## src/rtl/eof_error_block_if.sv

```systemverilog
// Bus bundle between the CAN frame decoder and the EOF form checker.
// The master drives the sampled bus level and the EOF start flag; the slave returns the EOF form error.
interface eof_error_block_if;
    logic RX;
    logic EOF_Flag;
    logic EOF_Error;

    modport master (
        output RX,
        output EOF_Flag,
        input  EOF_Error
    );

    modport slave (
        input  RX,
        input  EOF_Flag,
        output EOF_Error
    );
endinterface

```

## src/rtl/eof_error_block.sv

```systemverilog
// CAN receiver End-of-Frame form checker: the EOF_LEN bits after EOF_Flag must all be recessive.
// Optional macro EOF_LAST_BIT_DONTCARE_EN: a dominant last EOF bit is tolerated (CAN receiver rule).
module eof_error_block #(
    parameter int EOF_LEN = 7,
    parameter int CNT_W   = 4
) (
    input  logic              SP,
    input  logic              reset,
    eof_error_block_if.slave  eof_bus
);

    typedef enum logic {
        IDLE  = 1'b0,
        CHECK = 1'b1
    } state_t;

    localparam logic [CNT_W-1:0] LAST_IDX = CNT_W'(EOF_LEN - 1);
    localparam logic [CNT_W-1:0] CNT_MAX  = {CNT_W{1'b1}};

    state_t           r_state;
    logic [CNT_W-1:0] r_count;
    logic             r_eof_error;

    logic             w_last_bit;
    logic             w_dominant_ok;
    logic [CNT_W-1:0] w_count_inc;

    // Current bit is the final EOF bit when count+1 == EOF_LEN.
    assign w_last_bit  = (r_count == LAST_IDX);
    assign w_count_inc = (r_count == CNT_MAX) ? r_count : (r_count + {{(CNT_W-1){1'b0}}, 1'b1});

`ifdef EOF_LAST_BIT_DONTCARE_EN
    assign w_dominant_ok = w_last_bit;
`else
    assign w_dominant_ok = 1'b0;
`endif

    assign eof_bus.EOF_Error = r_eof_error;

    // EOF check FSM: EOF_Flag restarts the window and has priority over the RX check.
    always_ff @(posedge SP or negedge reset) begin
        if (!reset) begin
            r_state     <= IDLE;
            r_count     <= {CNT_W{1'b0}};
            r_eof_error <= 1'b0;
        end else begin
            case (r_state)
                IDLE: begin
                    if (eof_bus.EOF_Flag) begin
                        r_state     <= CHECK;
                        r_count     <= {CNT_W{1'b0}};
                        r_eof_error <= 1'b0;
                    end else begin
                        r_state     <= IDLE;
                        r_count     <= r_count;
                        r_eof_error <= r_eof_error;
                    end
                end
                CHECK: begin
                    if (eof_bus.EOF_Flag) begin
                        r_state     <= CHECK;
                        r_count     <= {CNT_W{1'b0}};
                        r_eof_error <= 1'b0;
                    end else if (!eof_bus.RX && !w_dominant_ok) begin
                        r_state     <= IDLE;
                        r_count     <= r_count;
                        r_eof_error <= 1'b1;
                    end else begin
                        r_state     <= w_last_bit ? IDLE : CHECK;
                        r_count     <= w_count_inc;
                        r_eof_error <= r_eof_error;
                    end
                end
                default: begin
                    r_state     <= IDLE;
                    r_count     <= {CNT_W{1'b0}};
                    r_eof_error <= 1'b0;
                end
            endcase
        end
    end

endmodule

```

## src/flat_wrapper.sv

```systemverilog
// flat-port wrapper written by rule: the top's interface ports become plain ports
module eof_error_block_flat 
#(
    parameter int EOF_LEN = 7,
    parameter int CNT_W   = 4
)
  (SP, reset, eof_bus_RX, eof_bus_EOF_Flag, eof_bus_EOF_Error);
  eof_error_block_if eof_bus_i ();
  input  logic SP;
  input  logic reset;
  input wire logic [$bits(eof_bus_i.RX)-1:0] eof_bus_RX;
  input wire logic [$bits(eof_bus_i.EOF_Flag)-1:0] eof_bus_EOF_Flag;
  output wire logic [$bits(eof_bus_i.EOF_Error)-1:0] eof_bus_EOF_Error;
  assign eof_bus_i.RX = eof_bus_RX;
  assign eof_bus_i.EOF_Flag = eof_bus_EOF_Flag;
  assign eof_bus_EOF_Error = eof_bus_i.EOF_Error;
  eof_error_block #(.EOF_LEN(EOF_LEN), .CNT_W(CNT_W)) u_core (.SP(SP), .reset(reset), .eof_bus(eof_bus_i));
endmodule
```

## config.mk

```make
export PLATFORM = ihp-sg13g2
export DESIGN_NAME = eof_error_block_flat
export DESIGN_NICKNAME = d
export VERILOG_FILES = /design/src/rtl/eof_error_block_if.sv /design/src/rtl/eof_error_block.sv /design/src/flat_wrapper.sv
export SDC_FILE = /design/constraint.sdc
export NUM_CORES = 1
export LEC_CHECK = 0
export ABC_CLOCK_PERIOD_IN_PS = 1200
export BUFFER_PORTS_ARGS = -buffer_cell sg13g2_buf_4
export CAP_MARGIN = 0
export CELL_PAD_IN_SITES_DETAIL_PLACEMENT = 1
export CELL_PAD_IN_SITES_GLOBAL_PLACEMENT = 2
export CORE_AREA = 30 30 93 96
export CTS_CLUSTER_DIAMETER = 100
export DETAILED_ROUTE_END_ITERATION = 7
export DIE_AREA = 0 0 123 126
export PLACE_DENSITY = 0.32
export SYNTH_ARGS = -nofsm -noshare
export SYNTH_HDL_FRONTEND = slang
export SYNTH_SLANG_ARGS = --single-unit
```

## constraint.sdc

```tcl
create_clock -name SP -period 1.2 [get_ports SP]
set_clock_uncertainty 0.05 [all_clocks]
set_input_delay 0.24 -clock SP [delete_from_list [all_inputs] [get_ports SP]]
set_output_delay 0.24 -clock SP [all_outputs]
set_load 0.03 [all_outputs]
```

==> results of run 1 <==
[registers in the layout, indices dropped and copies added, names as in the netlist]
| register | cells |
|---|---|
| u_core.r_state | 1 |
| u_core.r_count | 4 |
| u_core.eof_bus.EOF_Error | 1 |
[per-stage QoR]
step                hold slack [ns]  util [%]  setup slack, ns
floorplan                     0.242         -            0.466
global placement              0.224      13.9            0.327
detailed placement            0.233      13.9            0.310
CTS                           0.191      14.6            0.404
global route                  0.185      14.6            0.353
finish                        0.186      14.6            0.416
[where the power goes]
group / total [mW] / internal [mW] / switching (mW)
sequential: 0.284 / 0.279 / 0.00502
clock: 0.0957 / 0.0490 / 0.0464
combinational: 0.0268 / 0.0133 / 0.0135
total: 0.407 / 0.341 / 0.0649
[path summary, 6_finish.rpt]
path / from / slack (ns) / to / cells after the start
min in group asynchronous: reset / 0.24 / u_core.r_state / 1
max in group asynchronous: reset / 0.84 / u_core.r_count[2] / 1
worst min register to register: u_core.eof_bus.EOF_Error / 0.24 / u_core.eof_bus.EOF_Error / 2
worst max-delay path: u_core.r_count[1] / 0.42 / u_core.r_count[2] / 3
worst min-delay path: eof_bus_EOF_Flag / 0.19 / u_core.r_count[0] / 2
worst max register to register: u_core.r_count[1] / 0.42 / u_core.r_count[2] / 3
[area by class of cell]
cell class              instances  area [sq um]
clock buffers                   3          27.2
fillers                       316          3430
inverters                       2          10.9
multi-input cells              21           194
flip-flops and latches          6           294
repair buffers                  4          58.1
[placed cells by master (no fill, tap or decap)]
master,instances
nand3_1,1
or2_1,1
nor2b_1,1
nor3_1,2
nand4_1,1
nor3_2,1
nor2_1,4
nand2_1,1
and3_1,1
buf_4,4
and2_1,2
a21oi_1,6
dfrbpq_1,6
buf_2,3
inv_1,2
[cell families after synthesis]
group                  share of synthesized area (%)
and+or+nand+nor                                 28.0
buffers and inverters                           2.18
AOI/OAI and AO/OA                               10.9
DFF                                             58.9
[per-layer routing]
layer / vias to the layer above / wire length (um) / share of wire [%]
Metal3: 0 / 503 / 50
Metal2: 104 / 494 / 49
Metal5: - / 0 / 0
Metal1: 118 / - / -
Metal4: 0 / 0 / 0
==> impl_metrics.env, run 1 <==
export IMPL_yosysTopAreaCell="dfrbpq_1"
export IMPL_num_vias=222
export IMPL_syn_area_per_cell_sq_um=17.2
export IMPL_dieArea_sq_um=15500
export IMPL_drc=0
export IMPL_fin_crit_sh_pct=65.4
export IMPL_relSlewSlack_pct=93.6
export IMPL_cts_repair_resized=0
export IMPL_postCtsSetupRepairBufs=0
export IMPL_antenna_found_initial=0
export IMPL_coreArea_sq_um=4010
export IMPL_p_total_uw=407
export IMPL_final_cells=36
export IMPL_hold_path_class="in2reg"
export IMPL_cp_top_family="simple AND/OR/NAND/NOR gates"
export IMPL_fin_crit_ns=0.784
export IMPL_synth_cells=29
export IMPL_placed_cells=33
export IMPL_synth_area_leaders="dfrbpq_1 (59%), a21oi_1 (11%), nor2_1 (5.8%)"
export IMPL_fp_dieW_um=123
export IMPL_crit_buf_inv=0
export IMPL_clock_sinks=6
export IMPL_gp_congestion=0.474
export IMPL_drv_fanout=0
export IMPL_critPathRequiredTime_ns=1.18
export IMPL_synth_area_sq_um=499
export IMPL_drtIter0Drc=18
export IMPL_maxSlewViolCount=0
export IMPL_power_density_nw_per_um2=696
export IMPL_grtUsagemetal2_pct=2.57
export IMPL_hold_viol=0
export IMPL_postPlaceCellArea_sq_um=557
export IMPL_port_buffers=4
export IMPL_critical_path_max_fanout=4
export IMPL_cts_hold_buf=0
export IMPL_synth_main_ff_cell="dfrbpq_1"
export IMPL_die_h_um=126
export IMPL_status="finished, final reports clean"
export IMPL_track_usage_pct=1.07
export IMPL_crit_type="reg2reg"
export IMPL_tapCellCount=0
export IMPL_syn_nets=33
export IMPL_synth_seq_area_share_pct=58.9
export IMPL_postRouteAntennaNets=0
export IMPL_ys_top_cells_by_count="a21oi_1 (6), dfrbpq_1 (6), nor2_1 (4)"
export IMPL_rsz0062_at_grt="no"
export IMPL_cts_max_path_buffers=2
export IMPL_p_leak_nw=211
export IMPL_grt_max_degree=7
export IMPL_fmax_ghz=1.28
export IMPL_start_kind="flop"
export IMPL_path_clk_slew_ns=0.04
export IMPL_numCtsBuffers=3
export IMPL_setup_tns_ns=0
export IMPL_vias_per_cell=6.17
export IMPL_drive_above_1_share_pct=22.2
export IMPL_grt_busiest_layer="Metal2"
export IMPL_ir_drop_mv=0.942
export IMPL_start_util_pct=12.4
export IMPL_dp_hpwl_um=839
export IMPL_drt_pass1_iter_count=3
export IMPL_grt_pass1_wl_um=1570
export IMPL_avgRoutedWirePerCell_um=27.7
export IMPL_clkLatencyLatePin_ns=0.15
export IMPL_synth_top_cell_area_share_pct=58.9
export IMPL_synth_cell_types=13
export IMPL_metal4_usage_pct=0
export IMPL_h_tree_depth=1
export IMPL_tightest_slew_ns=0.161
export IMPL_max_cap_violations=0
export IMPL_io_pins=5
export IMPL_max_stage_delay_ns=0.21
export IMPL_ys_warn_count=1
export IMPL_path_cells="nand4_1 > nor3_1 > nor3_2"
export IMPL_fin_area_sq_um=584
export IMPL_setup_viol=0
export IMPL_overflow=0
export IMPL_cp_data_arrival_time_ns=0.77
export IMPL_nets=42
export IMPL_cp_slowest_cell="dfrbpq_1"
export IMPL_grt_pass1_vias=241
export IMPL_fp_row_count=17
export IMPL_root_buffer="buf_2"
export IMPL_areaGrowthSynthToFinish_pct=17.1
export IMPL_endpoint_kind="flop"
export IMPL_wirelength_um=998
export IMPL_diodes=0
export IMPL_ys_ff_latch=6
export IMPL_cts_tree="built"
export IMPL_grt_use_metal3_pct=1.80
(Power assumes the default switching activity.)
==> run 2: changes to the inputs <==
ABC_CLOCK_PERIOD_IN_PS = 800   (was 1200)
clock period = 0.8 ns   (was 1.2 ns; I/O delays follow)
==> impl_metrics.env, run 2 (synthesis results as in run 1) <==
export IMPL_dp_hpwl_um=803
export IMPL_start_kind="flop"
export IMPL_setup_viol=0
export IMPL_cts_max_path_buffers=2
export IMPL_io_pins=5
export IMPL_cts_hold_buf=0
export IMPL_fp_dieW_um=123
export IMPL_largest_reg_flops=4
export IMPL_path_clk_slew_ns=0.04
export IMPL_start_util_pct=12.4
export IMPL_worst_r2r_cell_count=5
export IMPL_hold_viol=0
export IMPL_tightest_slew_ns=0.105
export IMPL_drc=0
export IMPL_mostFrequentLayoutCells="buf_2 (7), a21oi_1 (6), dfrbpq_1 (5)"
export IMPL_worstReg2RegEnd="u_core.r_count[1]"
export IMPL_postRouteAntennaNets=0
export IMPL_antenna_found_initial=0
export IMPL_p_total_uw=621
export IMPL_final_common_cell="buf_2"
export IMPL_num_vias=232
export IMPL_numCtsBuffers=3
export IMPL_crit_type="reg2reg"
export IMPL_fmax_ghz=1.32
export IMPL_relSlewSlack_pct=95.8
export IMPL_ir_drop_mv=1.51
export IMPL_placed_cells=36
export IMPL_avgRoutedWirePerCell_um=25.6
export IMPL_nets=48
export IMPL_maxSlewViolCount=0
export IMPL_drt_pass1_iter_count=2
export IMPL_fin_crit_sh_pct=95.0
export IMPL_track_usage_pct=1.07
export IMPL_fin_area_sq_um=644
export IMPL_final_cells=42
export IMPL_max_cap_violations=0
export IMPL_drtIter0Drc=4
export IMPL_status="finished, final reports clean"
export IMPL_power_density_nw_per_um2=964
export IMPL_fill_cells=318
export IMPL_root_buffer="buf_2"
export IMPL_overflow=0
export IMPL_multi_input_area_sq_um=201
export IMPL_critical_path_max_fanout=4
export IMPL_r2r_slack_ns=0.04
export IMPL_grt_pass1_wl_um=1600
export IMPL_top_register="u_core.r_count"
export IMPL_diodes=0
export IMPL_place_ws_ns=-0.00432
export IMPL_hold_path_class="in2reg"
export IMPL_fp_row_count=17
export IMPL_setup_tns_ns=0
export IMPL_cp_data_arrival_time_ns=0.74
export IMPL_dieArea_sq_um=15500
export IMPL_drv_fanout=0
export IMPL_postPlaceCellArea_sq_um=581
export IMPL_whs_path_depth=2
export IMPL_p_leak_nw=206
export IMPL_gp_congestion=0.479
export IMPL_r2r_start="u_core.r_state"
export IMPL_grt_pass1_vias=247
export IMPL_port_buffers=4
export IMPL_min_from="eof_bus_EOF_Flag"
export IMPL_fin_ws_ns=0.0401
export IMPL_grt_max_degree=7
export IMPL_h_tree_depth=1
export IMPL_clock_sinks=6
export IMPL_final_seq_area_sq_um=296
export IMPL_rsz0062_at_grt="no"
export IMPL_tapCellCount=0
export IMPL_areaGrowthSynthToFinish_pct=29.1
export IMPL_coreArea_sq_um=4010
export IMPL_endpoint_kind="flop"
export IMPL_clkLatencyLatePin_ns=0.15
export IMPL_fin_crit_ns=0.760
export IMPL_crit_start="u_core.r_state"
export IMPL_critPathRequiredTime_ns=0.78
export IMPL_cts_tree="built"
export IMPL_vias_per_cell=5.52
export IMPL_hold_end="u_core.r_count[0]"
export IMPL_die_h_um=126
export IMPL_drive_above_1_share_pct=33.3
export IMPL_wirelength_um=1080
==> run 2: cell types whose count changed in the layout (fill, tap and decap cells not counted) <==
cell / delta
buf_2: +4
buf_1: +2
dfrbpq_1: -1
dfrbpq_2: +1
nor3_1: -1
nor3_2: +1
==> run 2: metrics by stage <==
stage | utilization [%] | hold slack [ns]
after floorplan | - | 0.163
after global placement | 14.5 | 0.225
after detailed placement | 14.5 | 0.233
after CTS | 15.2 | 0.121
after global routing | 16.1 | 0.121
final | 16.1 | 0.119
==> run 2: layout make-up <==
| cell class | count | area share (%) |
|---|---|---|
| Sequential cell | 6 | 45.9 |
| Multi-Input combinational cell | 21 | 31.3 |
| Timing Repair Buffer | 10 | 16.9 |
| Clock buffer | 3 | 4.23 |
| Inverter | 2 | 1.69 |
==> run 2: how the worst max path moves through the flow <==
stage,end,depth (start not counted)
finish,u_core.r_count[1],5
floorplan,u_core.r_count[2],3
CTS,u_core.r_count[2],3
global route,u_core.r_count[1],5
global placement,u_core.r_count[2],4
detailed placement,u_core.r_count[2],4
==> run 2: power breakdown <==
part | internal [mW] | switching, mW | total [mW]
combinational | 0.0255 | 0.0247 | 0.0502
clock | 0.0737 | 0.0719 | 0.146
sequential | 0.419 | 0.00530 | 0.425
total | 0.519 | 0.102 | 0.621
==> run 2: what timing repair did <==
action,4_1_cts,5_1_grt
gates resized for setup,0,4
endpoints found under the setup margin,0,4
setup buffers,0,3
==> run 2: routing by layer <==
layer / vias up / GRT usage, % / wire, um
Metal5: - / 0 / 0
Metal3: 0 / 2.12 / 599
Metal1: 130 / - / -
Metal2: 102 / 2.15 / 478
Metal4: 0 / 0 / 0
==> run 2: worst max-delay path: stages, from the launching register on <==
cell      delay [ns]
dfrbpq_2        0.20
nand4_1         0.11
buf_2           0.11
buf_1           0.07
a21oi_1         0.06
nor3_1          0.04
==> run 3: changes to the inputs <==
ABC_CLOCK_PERIOD_IN_PS = 900   (was 800)
clock period = 0.9 ns   (was 0.8 ns; I/O delays follow)
==> impl_metrics.env, run 3 (synthesis results as in run 1) <==
export IMPL_status="finished, final reports clean"
export IMPL_coreArea_sq_um=4010
export IMPL_fin_crit_sh_pct=87.7
export IMPL_r2r_slack_ns=0.11
export IMPL_clkLatencyLatePin_ns=0.15
export IMPL_grt_pass1_vias=237
export IMPL_port_buffers=4
export IMPL_min_from="eof_bus_EOF_Flag"
export IMPL_path_cells="nand4_1 > nor3_1 > nor3_2"
export IMPL_fmax_ghz=1.27
export IMPL_max_stage_delay_ns=0.22
export IMPL_mostFrequentLayoutCells="a21oi_1 (6), dfrbpq_1 (6), nor2_1 (4), buf_4 (4), buf_2 (3)"
export IMPL_whs_ns=0.135
export IMPL_maxSlewViolCount=0
export IMPL_cp_slowest_cell="dfrbpq_1"
export IMPL_p_leak_nw=211
export IMPL_fin_crit_ns=0.789
export IMPL_path_clk_slew_ns=0.04
export IMPL_postRouteAntennaNets=0
export IMPL_tapCellCount=0
export IMPL_track_usage_pct=1.02
export IMPL_crit_type="reg2reg"
export IMPL_clock_sinks=6
export IMPL_cp_top_family="simple AND/OR/NAND/NOR gates"
export IMPL_grt_pass1_wl_um=1510
export IMPL_drv_fanout=0
export IMPL_cts_tree="built"
export IMPL_tightest_slew_ns=0.179
export IMPL_hold_end="u_core.eof_bus.EOF_Error"
export IMPL_relSlewSlack_pct=92.9
export IMPL_numCtsBuffers=3
export IMPL_r2r_start="u_core.r_count[0]"
export IMPL_setup_viol=0
export IMPL_critPathRequiredTime_ns=0.88
export IMPL_fp_row_count=17
export IMPL_overflow=0
export IMPL_max_cap_violations=0
export IMPL_critical_path_max_fanout=4
export IMPL_setup_tns_ns=0
export IMPL_nets=42
export IMPL_avgRoutedWirePerCell_um=26.7
export IMPL_p_total_uw=543
export IMPL_drt_pass1_iter_count=2
export IMPL_power_density_nw_per_um2=929
export IMPL_grt_max_degree=7
export IMPL_fp_dieW_um=123
export IMPL_gp_congestion=0.479
export IMPL_largest_reg_flops=4
export IMPL_h_tree_depth=1
export IMPL_whs_path_depth=2
export IMPL_hold_path_class="in2reg"
export IMPL_crit_buf_inv=0
export IMPL_vias_per_cell=6.19
export IMPL_worst_r2r_cell_count=3
export IMPL_top_register="u_core.r_count"
export IMPL_fin_area_sq_um=584
export IMPL_cts_repair_resized=0
export IMPL_cts_max_path_buffers=2
export IMPL_dieArea_sq_um=15500
export IMPL_io_pins=5
export IMPL_drtIter0Drc=8
export IMPL_cts_hold_buf=0
export IMPL_endpoint_kind="flop"
export IMPL_areaGrowthSynthToFinish_pct=17.1
export IMPL_hold_viol=0
export IMPL_cp_data_arrival_time_ns=0.77
export IMPL_root_buffer="buf_2"
export IMPL_drc=0
export IMPL_ir_drop_mv=1.93
export IMPL_start_util_pct=12.4
export IMPL_start_kind="flop"
export IMPL_drive_above_1_share_pct=22.2
export IMPL_die_h_um=126
export IMPL_wirelength_um=961
export IMPL_worstReg2RegEnd="u_core.r_count[2]"
export IMPL_diodes=0
export IMPL_postPlaceCellArea_sq_um=557
export IMPL_rsz0062_at_grt="no"
export IMPL_antenna_found_initial=0
export IMPL_num_vias=223
export IMPL_postCtsSetupRepairBufs=0
==> run 3: final cells by class <==
class | instances | area [sq um]
clock buffer | 3 | 27.2
sequential | 6 | 294
timing repair buffer | 4 | 58.1
fill | 316 | 3430
multi-input combinational | 21 | 194
inverter | 2 | 10.9
==> run 3: worst max path at each step <==
stage / startpoint / to / slack (ns) / cells after the start
floorplan: u_core.r_count[1] / u_core.r_count[2] / 0.20 / 3
CTS: u_core.r_count[0] / u_core.r_count[2] / 0.11 / 3
global placement: eof_bus_RX / u_core.r_count[2] / 0.07 / 4
global route: u_core.r_count[0] / u_core.r_count[2] / 0.04 / 3
finish: u_core.r_count[0] / u_core.r_count[2] / 0.11 / 3
detailed placement: eof_bus_RX / u_core.r_count[2] / 0.07 / 4
==> run 3: per-stage QoR <==
stage / instances / utilization (%) / worst slack [ns]
finish: 36 / 14.6 / 0.111
global route: 36 / 14.6 / 0.0418
CTS: 36 / 14.6 / 0.112
detailed placement: 33 / 13.9 / 0.0730
global placement: 33 / 13.9 / 0.0683
floorplan: 29 / - / 0.203
==> run 3: per-layer routing <==
layer	vias up	track usage, %	wire (um)
Metal5	-	0	0
Metal3	2	2.00	547
Metal1	118	-	-
Metal4	0	0	15
Metal2	103	2.09	397
==> run 3: power breakdown <==
group | internal, mW | total (mW) | switching (mW)
Combinational | 0.0177 | 0.0356 | 0.0178
Sequential | 0.372 | 0.379 | 0.00684
Clock | 0.0655 | 0.129 | 0.0629
Total | 0.455 | 0.543 | 0.0875
